`src/rtl/seg7_pkg.sv`:
```
// Shared definitions for the 7-segment message scroller: FSM encodings,
// the hex-to-segment table and display constants.
package seg7_pkg;

  typedef enum logic {
    ST_SHOW  = 1'b0,
    ST_BLANK = 1'b1
  } state_t;

  localparam logic [7:0] SEG_BLANK = 8'h00;
  localparam int         DP_BIT    = 7;

  // Segment patterns in gfedcba order, indexed by the hex digit value.
  localparam logic [6:0] HEX7_TABLE [16] = '{
    7'h3F, 7'h06, 7'h5B, 7'h4F, 7'h66, 7'h6D, 7'h7D, 7'h07,
    7'h7F, 7'h6F, 7'h77, 7'h7C, 7'h39, 7'h5E, 7'h79, 7'h71
  };

  function automatic logic [6:0] hex7(input logic [3:0] digit);
    return HEX7_TABLE[digit];
  endfunction

endpackage

```
`src/rtl/seg7_hex_decoder.sv`:
```
// Combinational 4-bit hex digit to active-high 7-segment pattern (gfedcba).
module seg7_hex_decoder
  import seg7_pkg::*;
(
  input  logic [3:0] i_nibble,
  output logic [6:0] o_segs
);

  assign o_segs = hex7(i_nibble);

endmodule

```
`src/rtl/seg7_msg_scroller.sv`:
```
// Scrolls a fixed hex message on a 7-segment display: each digit is shown for
// one tick period, followed by a blank period; dp marks the last digit.
module seg7_msg_scroller
  import seg7_pkg::*;
#(
  parameter int                     PRESCALE = 4,
  parameter int                     MSG_LEN  = 3,
  parameter logic [4*MSG_LEN-1:0]   MESSAGE  = 12'h1A0
) (
  input  logic       clk,
  input  logic       rst,
  input  logic       en,
  output logic [7:0] seg_out,
  output logic       msg_wrap
);

  localparam int             PW         = $clog2(PRESCALE);
  localparam int             IW         = (MSG_LEN > 1) ? $clog2(MSG_LEN) : 1;
  localparam logic [PW-1:0]  PRESC_LAST = PW'(PRESCALE - 1);
  localparam logic [IW-1:0]  IDX_LAST   = IW'(MSG_LEN - 1);

  logic [PW-1:0] r_presc;
  logic          w_tick;

  state_t        r_state;
  state_t        w_state_nxt;
  logic [IW-1:0] r_idx;
  logic [IW-1:0] w_idx_nxt;
  logic          r_wrap_pend;
  logic          w_wrap_nxt;

  logic [3:0]    w_nibble;
  logic [6:0]    w_segs;
  logic [7:0]    w_disp;

  assign w_tick = en && (r_presc == PRESC_LAST);

  // NOTE: state registers use non-blocking (<=) so every flop samples the
  // pre-edge values of its neighbours, matching real hardware.
  always_ff @(posedge clk or negedge rst) begin
    if (!rst) begin
      r_presc <= '0;
    end else if (en) begin
      r_presc <= w_tick ? '0 : r_presc + PW'(1);
    end
  end

  // NOTE: every signal of a combinational block gets a default first, so no
  // path leaves it unassigned and no latch is inferred.
  always_comb begin
    w_state_nxt = r_state;
    w_idx_nxt   = r_idx;
    w_wrap_nxt  = 1'b0;
    case (r_state)
      ST_SHOW: begin
        if (w_tick) w_state_nxt = ST_BLANK;
      end
      ST_BLANK: begin
        if (w_tick) begin
          w_state_nxt = ST_SHOW;
          if (r_idx == IDX_LAST) begin
            w_idx_nxt  = '0;
            w_wrap_nxt = 1'b1;
          end else begin
            w_idx_nxt = r_idx + IW'(1);
          end
        end
      end
      default: w_state_nxt = ST_SHOW;
    endcase
  end

  // The wrap flag rides alongside the state so the pulse lands on the same
  // edge that the output register first shows digit 0 again.
  always_ff @(posedge clk or negedge rst) begin
    if (!rst) begin
      r_state     <= ST_SHOW;
      r_idx       <= '0;
      r_wrap_pend <= 1'b0;
    end else if (en) begin
      r_state     <= w_state_nxt;
      r_idx       <= w_idx_nxt;
      r_wrap_pend <= w_wrap_nxt;
    end
  end

  always_comb begin
    w_nibble = '0;
    for (int k = 0; k < MSG_LEN; k++) begin
      if (r_idx == IW'(k)) w_nibble = MESSAGE[4*(MSG_LEN-1-k) +: 4];
    end
  end

  seg7_hex_decoder u_dec (
    .i_nibble (w_nibble),
    .o_segs   (w_segs)
  );

  always_comb begin
    w_disp = SEG_BLANK;
    if (r_state == ST_SHOW) begin
      w_disp[6:0]    = w_segs;
      w_disp[DP_BIT] = (r_idx == IDX_LAST);
    end
  end

  always_ff @(posedge clk or negedge rst) begin
    if (!rst) begin
      seg_out  <= SEG_BLANK;
      msg_wrap <= 1'b0;
    end else if (en) begin
      seg_out  <= w_disp;
      msg_wrap <= r_wrap_pend;
    end else begin
      msg_wrap <= 1'b0;
    end
  end

endmodule

```
`config.mk`:
```
export PLATFORM = asap7
export DESIGN_NAME = seg7_msg_scroller
export DESIGN_NICKNAME = d
export VERILOG_FILES = /design/src/rtl/seg7_pkg.sv /design/src/rtl/seg7_hex_decoder.sv /design/src/rtl/seg7_msg_scroller.sv
export SDC_FILE = /design/constraint.sdc
export NUM_CORES = 1
export LEC_CHECK = 0
export BUFFER_PORTS_ARGS = -buffer_cell BUFx2_ASAP7_75t_R
export CORE_AREA = 1 1 5.1 5.3
export CORNER = BC
export DETAILED_ROUTE_END_ITERATION = 7
export DIE_AREA = 0 0 6.1 6.3
export PLACE_DENSITY = 0.72
export SLEW_MARGIN = 40
export SYNTH_ARGS = -nofsm -noshare
export SYNTH_HDL_FRONTEND = slang
export SYNTH_SLANG_ARGS = --single-unit
```
`constraint.sdc`:
```
# times in ps, capacitances in fF
create_clock -name clk -period 130 [get_ports clk]
set_input_delay 0 -clock clk [delete_from_list [all_inputs] [get_ports clk]]
set_output_delay 0 -clock clk [all_outputs]
set_load 5 [all_outputs]
```
==> reports/summary.log, run 1 <==
INFO  die            core_area=16.4um^2
INFO  grt            grt_first_pass_wirelength=208um
INFO  cells_and_area layout_common_cells=BUFx2_ASAP7_75t_R, DFFASRHQNx1_ASAP7_75t_R, TIEHIx1_ASAP7_75t_R
INFO  critical_path  critical_path.startpoint_type=flip-flop
INFO  grt            grt_usage=0.0442
INFO  timing         fin_skew=1.67ps
INFO  critical_path  critPathArrivalTime=141ps
INFO  routing        detailedRoute.firstIterationViolations=9
INFO  synth          synthesis.yosys.warnings=1
INFO  clock_tree     htree_levels=1
INFO  place          place.port_buffers=11
INFO  grt            grt_max_degree=13
INFO  grt            first_global_vias=533
INFO  pwr            static_leak=4.50nW
INFO  die            design.portCount=12
INFO  routing        drc_errors=0
INFO  pwr            max-vdd-ir-drop=11,300uV
INFO  routing        antenna_violating_nets_post_route=0
INFO  place          gp_congestion=0.493
INFO  synth          ys_ff_latch=12
INFO  worst_hold_path min-delay-path-class=in -> async
INFO  cells_and_area areaGrowthSynthToFinish=33.4%
INFO  cells_and_area stdcell_area=10.6um^2
INFO  die            floorplan.rows=15
INFO  pwr            p_clk_frac=0.117
INFO  routing        firstDrtPassIters=2
INFO  critical_path  worst_r2r_startpoint=r_state
INFO  cells_and_area fill_cells=103
INFO  timing         final.hold.worst_slack=5.12ps
INFO  place          placement.setup.worst_slack=8.46ps
INFO  timing         post-route-min-period=125ps
INFO  cells_and_area diodes=0
INFO  pwr            p_switching=249uW
INFO  cells_and_area finish.net_count=86
INFO  critical_path  setup.worst_path.end_class=flip-flop
INFO  synth          ys_seq_area_frac=0.572
INFO  pwr            switching_fraction_of_total_power=0.400
INFO  clock_tree     tritoncts=built
INFO  timing         maxClockFrequency=8010MHz
INFO  timing         grt_setup_unrepaired=no
INFO  pwr            comb_power_share=0.519
INFO  outcome        run_status=finished, final reports clean
INFO  routing        detail_route.wirelength=119um
INFO  die            die_area=38.4um^2
INFO  timing         timing.slew.headroom=0.883
INFO  synth          synth.distinct_cells=21
INFO  pwr            pwr_density_cell=58,600nW/um^2
INFO  synth          mappedNetlistArea=7.95um^2
INFO  die            die_width=6.10um
INFO  timing         report.final.slew_viol_count=0
INFO  pwr            internal-power=373uW
INFO  cells_and_area mostFrequentLayoutCell=BUFx2_ASAP7_75t_R
INFO  clock_tree     numCtsBuffers=3
INFO  cells_and_area non_filler_instance_count_after_layout=111
INFO  cells_and_area fin_util=0.646
INFO  place          post-place-cells=104
INFO  place          detailed_place.area=10.1um^2
INFO  clock_tree     clk_pin_slew_worst_paths=15ps
INFO  routing        post_detailed_route_wirelength_per_cell=1.07um
INFO  critical_path  crit_path_start=r_state
INFO  clock_tree     clock_sinks=12
INFO  pwr            p_total=622uW
INFO  timing         setup_total_negative_slack=0ps
INFO  clock_tree     clockRootBuffer=BUFx2_ASAP7_75t_R
INFO  timing         final_critical_path_setup_slack=5.17ps
INFO  timing         layout_worst_path_cycle_share=0.960
INFO  die            die_height=6.30um
INFO  timing         setup_viol_count_final=0
INFO  synth          postSynthAreaPerCell=0.153um^2
INFO  cells_and_area final_layout_size_suffix_gt1_frac=0.395
INFO  die            initial_utilization=0.484
INFO  timing         hold_viol=0
INFO  routing        detail_route.vias_per_cell=4.79
INFO  routing        via_count=532
INFO  clock_tree     clk_latency=29ps
INFO  critical_path  critical_path_peak_fanout=4
INFO  critical_path  crit_required=146ps
INFO  critical_path  worstSetupPathType=reg -> reg
INFO  synth          postSynthCellCount=52
INFO  timing         max_slew.worst_pin.slew=37.4ps
INFO  flow_run       cap_viol_max_count=0
INFO  place          post_detail_place_hpwl=92.2um
INFO  pwr            seq_power_share=0.364
INFO  clock_tree     cts_buffer_depth=2
INFO  clock_tree     cts.repair_timing.setup_buffer_count=0
INFO  grt            grt_overflow_total=0
==> registers in the layout, summed over array words and instances, names as in the netlist <==
name,count
r_idx,2
r_presc,2
msg_wrap,1
seg_out,5
r_state,1
r_wrap_pend,1
==> synthesized netlist by cell type <==
master,count,area (um^2)
OR3x1_ASAP7_75t_R,1,0.0875
AO21x2_ASAP7_75t_R,3,0.306
XNOR2x2_ASAP7_75t_R,1,0.160
AO32x1_ASAP7_75t_R,3,0.350
OR4x1_ASAP7_75t_R,1,0.102
BUFx2_ASAP7_75t_R,3,0.219
NAND2x1_ASAP7_75t_R,1,0.0875
BUFx6f_ASAP7_75t_R,1,0.146
AO21x1_ASAP7_75t_R,1,0.0875
NOR2x1_ASAP7_75t_R,1,0.0875
TIEHIx1_ASAP7_75t_R,1,0.0437
AND2x2_ASAP7_75t_R,3,0.262
DFFASRHQNx1_ASAP7_75t_R,12,4.55
INVx1_ASAP7_75t_R,11,0.481
XNOR2x1_ASAP7_75t_R,1,0.175
OAI21x1_ASAP7_75t_R,1,0.117
OA21x2_ASAP7_75t_R,1,0.102
AND5x1_ASAP7_75t_R,2,0.233
OA211x2_ASAP7_75t_R,1,0.117
AND3x1_ASAP7_75t_R,2,0.175
INVx2_ASAP7_75t_R,1,0.0583
==> area by class of cell <==
cell class / count / area (um^2) / share of cell area
flip-flops and latches: 12 / 4.55 / 0.429
multi-input cells: 23 / 2.45 / 0.231
repair buffers: 19 / 1.44 / 0.136
well taps: 30 / 0.875 / 0.0825
inverters: 12 / 0.539 / 0.0509
tie cells: 12 / 0.525 / 0.0495
clock buffers: 3 / 0.219 / 0.0206
==> worst max-delay path, stage by stage (launching register included) <==
cell and delay, ps:
DFFASRHQNx1_ASAP7_75t_R 52, NOR2x1_ASAP7_75t_R 15, AND5x1_ASAP7_75t_R 31, AO21x2_ASAP7_75t_R 13
==> what timing repair did <==
item                      4_1_cts  5_1_grt
gates resized for setup         0        0
hold endpoints to repair       15        0
hold buffers                    4        0
==> worst paths after layout <==
path | to | cells after the start | slack [ps]
setup / recovery | r_idx[0] | 3 | 5
setup reg to reg | r_idx[0] | 3 | 5
hold / removal | seg_out[0] | 4 | 5
max in group asynchronous | r_idx[0] | 4 | 115
hold reg to reg | seg_out[6] | 2 | 46
min in group clk | msg_wrap | 3 | 8
==> kinds of logic (layout without fill, tap and decap cells) <==
family / Yosys count / in the layout / share of synthesized area
AO/OA/AOI/OAI: 10 / 10 / 0.136
XOR/XNOR: 2 / 2 / 0.0422
buffers and inverters: 16 / 34 / 0.114
flip-flops: 12 / 12 / 0.572
other: 1 / 12 / 0.00550
AND/OR/NAND/NOR: 11 / 11 / 0.130
==> routing by layer <==
metal / vias to the layer above / track usage / wire length [um]
M7: - / 0 / 0
M6: 0 / 0 / 0
M5: 0 / 0.0326 / 7
M4: 10 / 0.0218 / 13
M3: 29 / 0.0797 / 57
M2: 281 / 0.0860 / 41
M1: 212 / - / -
==> power by group through the flow <==
stage / Combinational (mW) / Clock, mW / Sequential, mW
final: 0.323 / 0.0726 / 0.226
after CTS: 0.326 / 0.0739 / 0.227
after global routing: 0.336 / 0.0778 / 0.229
after floorplan: 0.231 / 0 / 0.241
after global placement: 0.321 / 0 / 0.228
after detailed placement: 0.322 / 0 / 0.230
Power figures use the tool's default switching activity.
==> inputs of run 2 (changes only) <==
--- a/config.mk
+++ b/config.mk
@@ -6,12 +6,14 @@
 export NUM_CORES = 1
 export LEC_CHECK = 0
 export BUFFER_PORTS_ARGS = -buffer_cell BUFx2_ASAP7_75t_R
-export CORE_AREA = 1 1 5.1 5.3
+export CORE_ASPECT_RATIO = 0.7
+export CORE_UTILIZATION = 57
 export CORNER = BC
 export DETAILED_ROUTE_END_ITERATION = 7
-export DIE_AREA = 0 0 6.1 6.3
-export PLACE_DENSITY = 0.72
+export PLACE_DENSITY = 0.8
 export SLEW_MARGIN = 40
 export SYNTH_ARGS = -nofsm -noshare
 export SYNTH_HDL_FRONTEND = slang
+export SYNTH_HIERARCHICAL = 1
+export SYNTH_MINIMUM_KEEP_SIZE = 0
 export SYNTH_SLANG_ARGS = --single-unit
==> run 2 against run 1 <==
  * Critical path depth increased by 4
  * Flip-flop and latch count is 3 higher
  * Setup slack got worse by 46 ps
  * The flow now finishes with violations (negative setup slack)
  * Cell area rose by 60%
  * Worst hold slack got worse by 2.6 ps
  * Highest routed layer unchanged
==> reports/summary.log, run 2 <==
INFO  outcome        run_status=finished, violations left
INFO  outcome        violations=negative setup slack
INFO  critical_path  regToRegSetupSlack=-41ps
INFO  routing        via_count=1,021
INFO  routing        routed-wl-m3=103um
INFO  routing        antenna_violating_nets_post_route=0
INFO  grt            grt_overflow_total=0
INFO  timing         final.hold.worst_slack=2.48ps
INFO  pwr            static_leak=8.93nW
INFO  timing         fin_skew=2.89ps
INFO  die            floorplan.rows=14
INFO  critical_path  critical_path_peak_fanout=5
INFO  synth          ys_top_cells_by_area=DFFASRHQNx1_ASAP7_75t_R, INVx1_ASAP7_75t_R, AND3x1_ASAP7_75t_R, OA211x2_ASAP7_75t_R, AND2x2_ASAP7_75t_R
INFO  synth          post-synth-top-count-cell=INVx1_ASAP7_75t_R
INFO  critical_path  critical_path.startpoint_type=flip-flop
INFO  worst_hold_path min-delay-path-class=in -> reg
INFO  synth          ys_ff_latch=15
INFO  cells_and_area areaGrowthSynthToFinish=27.9%
INFO  critical_path  path_cells=INVx1 > AND2x4 > OR2x6 > OR3x1 > OA211x2 > AND3x1 > AO21x1
INFO  cells_and_area diodes=0
INFO  critical_path  worst_r2r_startpoint=r_idx[0]
INFO  place          place.port_buffers=11
INFO  critical_path  ff2ff_path_depth=7
INFO  synth          synthesis.yosys.warnings=33
INFO  place          placement.setup.worst_slack=-40.5ps
INFO  die            initial_utilization=0.612
INFO  routing        detail_route.vias_per_cell=6.15
INFO  grt            grt_usage=0.0639
INFO  synth          synthTopCellsByCount=INVx1_ASAP7_75t_R, DFFASRHQNx1_ASAP7_75t_R, AND3x1_ASAP7_75t_R
INFO  timing         report.final.slew_viol_count=0
INFO  critical_path  timing.rr.end=seg_out[0]
INFO  clock_tree     clock_sinks=15
INFO  cells_and_area fill_cells=102
INFO  worst_hold_path whs_endpoint=r_idx[0]
INFO  cells_and_area final_layout_size_suffix_gt1_frac=0.435
INFO  place          post_detail_place_hpwl=166um
INFO  synth          postSynthCellCount=97
INFO  critical_path  worst_path_largest_cell_delay=46ps
INFO  critical_path  cp_num_buf_inv=1
INFO  cells_and_area largest_register_ffs=8
INFO  routing        post_detailed_route_wirelength_per_cell=1.38um
INFO  die            design.portCount=12
INFO  routing        m4RoutedLength=23um
INFO  timing         post-route-min-period=171ps
INFO  die            die_width=7.76um
INFO  clock_tree     numCtsBuffers=3
INFO  routing        detailedRoute.firstIterationViolations=9
INFO  critical_path  critPathArrivalTime=202ps
INFO  clock_tree     htree_levels=1
INFO  timing         layout_worst_path_cycle_share=1.31
INFO  cells_and_area layout_common_cells=BUFx2_ASAP7_75t_R, DFFASRHQNx1_ASAP7_75t_R, TIEHIx1_ASAP7_75t_R
INFO  clock_tree     clockRootBuffer=BUFx2_ASAP7_75t_R
INFO  timing         maxClockFrequency=5850MHz
INFO  grt            grt_first_pass_wirelength=383um
INFO  routing        m2_length=96um
INFO  critical_path  worstSetupPathType=reg -> reg
INFO  critical_path  setup.worst_path.end_class=flip-flop
INFO  timing         final_critical_path_setup_slack=-40.9ps
INFO  synth          ys_seq_area_frac=0.430
INFO  cells_and_area mostFrequentLayoutCell=BUFx2_ASAP7_75t_R
INFO  clock_tree     clk_latency=33ps
INFO  die            die_height=6.03um
INFO  routing        firstDrtPassIters=2
INFO  cells_and_area largest_register=seg_out
INFO  timing         timing.slew.headroom=0.848
INFO  cells_and_area finish.net_count=142
INFO  grt            grt_max_degree=16
INFO  worst_hold_path whs_path_depth=3
INFO  flow_run       cap_viol_max_count=0
INFO  clock_tree     cts_buffer_depth=2
INFO  synth          synth_top_cell_by_area=DFFASRHQNx1_ASAP7_75t_R
INFO  place          gp_congestion=0.496
INFO  grt            first_global_vias=915
INFO  die            die_area=46.8um^2
INFO  synth          mappedNetlistArea=13.2um^2
INFO  critical_path  cp_top_family=simple AND/OR/NAND/NOR gates
INFO  critical_path  crit_required=161ps
INFO  timing         setup_viol_count_final=7
INFO  timing         grt_setup_unrepaired=yes
INFO  cells_and_area layout_top_registers=seg_out: 8 flops, r_idx: 2 flops, r_presc: 2 flops
INFO  clock_tree     tritoncts=built
INFO  critical_path  crit_path_top_delay_cell=DFFASRHQNx1_ASAP7_75t_R
INFO  synth          synthFlopType=DFFASRHQNx1_ASAP7_75t_R
INFO  die            core_area=21.6um^2
INFO  timing         max_slew.worst_pin.slew=48.5ps
INFO  cells_and_area fin_util=0.782
INFO  timing         hold_viol=0
INFO  worst_hold_path min-delay-start=en
INFO  synth          post-synth-top-area-fraction=0.430
INFO  pwr            max-vdd-ir-drop=37,400uV
INFO  clock_tree     clk_pin_slew_worst_paths=21ps
INFO  synth          postSynthAreaPerCell=0.136um^2
INFO  synth          synth.distinct_cells=32
INFO  routing        drc_errors=0
INFO  routing        detail_route.wirelength=229um
INFO  pwr            pwr_density_cell=70,600nW/um^2
INFO  synth          synth-async-reset-ratio=1.00
==> run 2: kinds of logic after synthesis <==
kind of cell	synth area share
compound gates	0.193
xor+xnor	0.0242
buf+inv	0.115
other cells	0.00661
simple gates	0.222
flops	0.430
fa+ha+maj	0.00991
==> run 2: how the worst max path moves through the flow <==
stage,from,to,slack [ps],cells after the start
2_1_floorplan,r_idx[0],seg_out[0],-54,8
3_3_place_gp,r_idx[0],seg_out[0],-38,7
3_5_place_dp,r_idx[0],seg_out[0],-41,7
4_1_cts,r_idx[0],seg_out[0],-38,7
5_1_grt,r_idx[0],seg_out[0],-44,7
6_report,r_idx[0],seg_out[0],-41,7
==> run 2: cell type report <==
| type | instances | area (um^2) | share of cell area |
|---|---|---|---|
| flip-flops and latches | 15 | 5.69 | 0.336 |
| multi-input cells | 56 | 6.12 | 0.362 |
| well taps | 28 | 0.816 | 0.0482 |
| inverters | 18 | 0.875 | 0.0517 |
| repair buffers | 28 | 2.23 | 0.132 |
| clock buffers | 4 | 0.452 | 0.0267 |
| tie cells | 17 | 0.744 | 0.0439 |
==> run 2: repair_timing <==
action | in CTS | in global routing
cloned | 0 | 0
endpoints found under the setup margin | 8 | 8
hold buffers | 4 | 0
setup buffers | 3 | 2
gates resized for setup | 3 | 1
hold endpoints to repair | 18 | 0
pin swaps | 1 | 0
==> run 2: per-stage QoR <==
step | power [mW] | area, um^2 | setup TNS (ps) | instances
2_1_floorplan | 0.885 | 13.9 | -253 | 112
6_report | 1.20 | 16.9 | -243 | 166
3_5_place_dp | 1.01 | 15.7 | -234 | 155
5_1_grt | 1.23 | 16.9 | -263 | 166
3_3_place_gp | 1.00 | 15.7 | -226 | 155
4_1_cts | 1.19 | 16.9 | -227 | 166
==> run 2: power by group <==
part,internal (mW),total (mW),switching [mW]
clock,0.0828,0.139,0.0562
combinational,0.387,0.757,0.370
sequential,0.257,0.300,0.0425
total,0.727,1.20,0.469
==> run 2: tightest hold or removal path, cell delays in order <==
cell and delay (ps):
BUFx2_ASAP7_75t_R 19, AND4x1_ASAP7_75t_R 16, AO21x2_ASAP7_75t_R 14
==> run 2: per-layer routing <==
| metal | part of all wire | GRT usage | vias up |
|---|---|---|---|
| M1 | - | - | 389 |
| M7 | 0 | 0 | - |
| M2 | 0.42 | 0.149 | 568 |
| M5 | 0.022 | 0.0126 | 0 |
| M4 | 0.10 | 0.0306 | 6 |
| M6 | 0 | 0 | 0 |
| M3 | 0.45 | 0.121 | 58 |
==> inputs of run 3 (changes only) <==
==> constraint.sdc (replaced) <==
# times in ps, capacitances in fF
create_clock -name clk -period 130 [get_ports clk]
set_input_delay 6.5 -clock clk [delete_from_list [all_inputs] [get_ports clk]]
set_output_delay 6.5 -clock clk [all_outputs]
set_load 5 [all_outputs]
==> run 3 against run 2 <==
  * The run still ends with negative setup slack unresolved
  * Flip-flop and latch count unchanged
  * Critical path depth unchanged
  * Fmax up 0.41%
  * Largest power group unchanged
==> reports/summary.log, run 3 (synthesis gave the netlist of run 2 again) <==
INFO  timing         timing.slew.headroom=0.849
INFO  routing        routed-wl-m3=103um
INFO  pwr            pwr_density_cell=68,400nW/um^2
INFO  grt            grt_usage=0.0655
INFO  clock_tree     cts_buffer_depth=2
INFO  pwr            static_leak=8.50nW
INFO  pwr            p_clk_frac=0.082
INFO  clock_tree     htree_levels=1
INFO  die            die_area=46.8um^2
INFO  pwr            p_switching=459uW
INFO  cells_and_area non_filler_instance_count_after_layout=165
INFO  routing        via_count=960
INFO  pwr            switching_fraction_of_total_power=0.404
INFO  timing         final_critical_path_setup_slack=-40.2ps
INFO  timing         fin_skew=1.52ps
INFO  routing        firstDrtPassIters=3
INFO  routing        m2_length=85um
INFO  critical_path  critical_path_peak_fanout=5
INFO  cells_and_area largest_register=seg_out
INFO  die            initial_utilization=0.612
INFO  cells_and_area areaGrowthSynthToFinish=25.7%
INFO  cells_and_area layout_top_registers=seg_out: 8 flops, r_idx: 2 flops, r_presc: 2 flops
INFO  clock_tree     numCtsBuffers=3
INFO  critical_path  cp_num_buf_inv=1
INFO  critical_path  worstSetupPathType=reg -> reg
INFO  cells_and_area finish.net_count=141
INFO  routing        detail_route.wirelength=223um
INFO  routing        detailedRoute.firstIterationViolations=27
INFO  clock_tree     tritoncts=built
INFO  critical_path  critical_path.startpoint_type=flip-flop
INFO  timing         grt_setup_unrepaired=yes
INFO  critical_path  cp_top_family=simple AND/OR/NAND/NOR gates
INFO  clock_tree     clk_latency=31ps
INFO  timing         max_slew.worst_pin.slew=48.4ps
INFO  clock_tree     clock_sinks=15
INFO  critical_path  critPathArrivalTime=199ps
INFO  timing         report.final.slew_viol_count=0
INFO  place          place.port_buffers=11
INFO  critical_path  crit_required=159ps
INFO  grt            grt_max_degree=16
INFO  pwr            comb_power_share=0.653
INFO  die            design.portCount=12
INFO  routing        drc_errors=0
INFO  outcome        violations=negative setup slack
INFO  cells_and_area mostFrequentLayoutCell=BUFx2_ASAP7_75t_R
INFO  pwr            max-vdd-ir-drop=29,900uV
INFO  place          placement.setup.worst_slack=-40.3ps
INFO  critical_path  setup.worst_path.end_class=flip-flop
INFO  timing         maxClockFrequency=5880MHz
INFO  critical_path  crit_path_top_delay_cell=DFFASRHQNx1_ASAP7_75t_R
INFO  clock_tree     clk_pin_slew_worst_paths=18ps
INFO  routing        detail_route.vias_per_cell=5.82
INFO  routing        post_detailed_route_wirelength_per_cell=1.35um
INFO  timing         setup_viol_count_final=9
INFO  routing        antenna_violating_nets_post_route=0
INFO  die            core_area=21.6um^2
INFO  place          gp_congestion=0.496
INFO  critical_path  path_cells=INVx1 > AND2x4 > OR2x6 > OR3x1 > OA211x2 > AND3x1 > AO21x1
INFO  timing         final.hold.worst_slack=2.98ps
INFO  cells_and_area stdcell_area=16.6um^2
INFO  die            floorplan.rows=14
INFO  place          post_detail_place_hpwl=168um
INFO  cells_and_area largest_register_ffs=8
INFO  die            die_height=6.03um
INFO  pwr            internal-power=678uW
INFO  cells_and_area diodes=0
INFO  die            die_width=7.76um
INFO  critical_path  worst_path_largest_cell_delay=44ps
INFO  place          detailed_place.area=15.8um^2
INFO  cells_and_area final_layout_size_suffix_gt1_frac=0.431
INFO  critical_path  regToRegSetupSlack=-40ps
INFO  cells_and_area layout_common_cells=BUFx2_ASAP7_75t_R, DFFASRHQNx1_ASAP7_75t_R, TIEHIx1_ASAP7_75t_R
INFO  place          post-place-cells=156
INFO  timing         setup_total_negative_slack=-222ps
INFO  clock_tree     clockRootBuffer=BUFx2_ASAP7_75t_R
INFO  timing         hold_viol=0
INFO  grt            first_global_vias=874
INFO  timing         layout_worst_path_cycle_share=1.31
INFO  grt            grt_overflow_total=0
INFO  grt            grt_first_pass_wirelength=376um
INFO  worst_hold_path min-delay-path-class=in -> reg
INFO  flow_run       cap_viol_max_count=0
INFO  routing        m4RoutedLength=27um
INFO  pwr            seq_power_share=0.265
INFO  outcome        run_status=finished, violations left
INFO  timing         post-route-min-period=170ps
## run 3: routing by layer
| layer | up-vias | share of wire | global-route usage |
|---|---|---|---|
| M7 | - | 0 | 0 |
| M6 | 0 | 0 | 0 |
| M5 | 0 | 0.027 | 0.0251 |
| M4 | 8 | 0.12 | 0.0306 |
| M3 | 52 | 0.46 | 0.125 |
| M2 | 513 | 0.38 | 0.142 |
| M1 | 387 | - | - |
## run 3: final timing paths
path | startpoint | endpoint | depth (start not counted)
hold / removal | en | seg_out[4] | 3
min in group asynchronous | rst | msg_wrap | 4
setup reg to reg | r_idx[0] | seg_out[0] | 7
max in group asynchronous | rst | r_idx[1] | 4
hold reg to reg | seg_out[7] | seg_out[7] | 2
setup / recovery | r_idx[0] | seg_out[0] | 7
## run 3: what timing repair did
item,CTS,global route
resized for setup,3,1
hold buffers,2,1
setup buffers,1,1
hold endpoints to repair,15,1
pin swaps,2,0
endpoints found under the setup margin,8,8
## run 3: cell type report
type                            count  area (um^2)
Timing Repair Buffer               27         2.22
Clock buffer                        4        0.292
Inverter                           18        0.875
Fill cell                         103         5.00
Tap cell                           28        0.816
Multi-Input combinational cell     56         6.01
Tie cell                           17        0.744
Sequential cell                    15         5.69
## run 3: power by group through the flow
| stage | Clock [mW] | Sequential [mW] | Combinational [mW] |
|---|---|---|---|
| after floorplan | 0 | 0.312 | 0.572 |
| after global routing | 0.100 | 0.305 | 0.773 |
| after CTS | 0.0954 | 0.302 | 0.729 |
| after detailed placement | 0 | 0.306 | 0.703 |
| final | 0.0937 | 0.301 | 0.742 |
| after global placement | 0 | 0.304 | 0.696 |
## run 3: tightest hold or removal path, cell delays in order
cell and delay (ps):
BUFx2_ASAP7_75t_R 15, INVx2_ASAP7_75t_R 9, AO22x1_ASAP7_75t_R 16
## run 3: stage by stage
| stage | utilization | power, mW |
|---|---|---|
| 3_5_place_dp | 0.731 | 1.01 |
| 2_1_floorplan | - | 0.885 |
| 5_1_grt | 0.769 | 1.18 |
| 3_3_place_gp | 0.731 | 1.00 |
| 6_report | 0.769 | 1.14 |
| 4_1_cts | 0.761 | 1.13 |
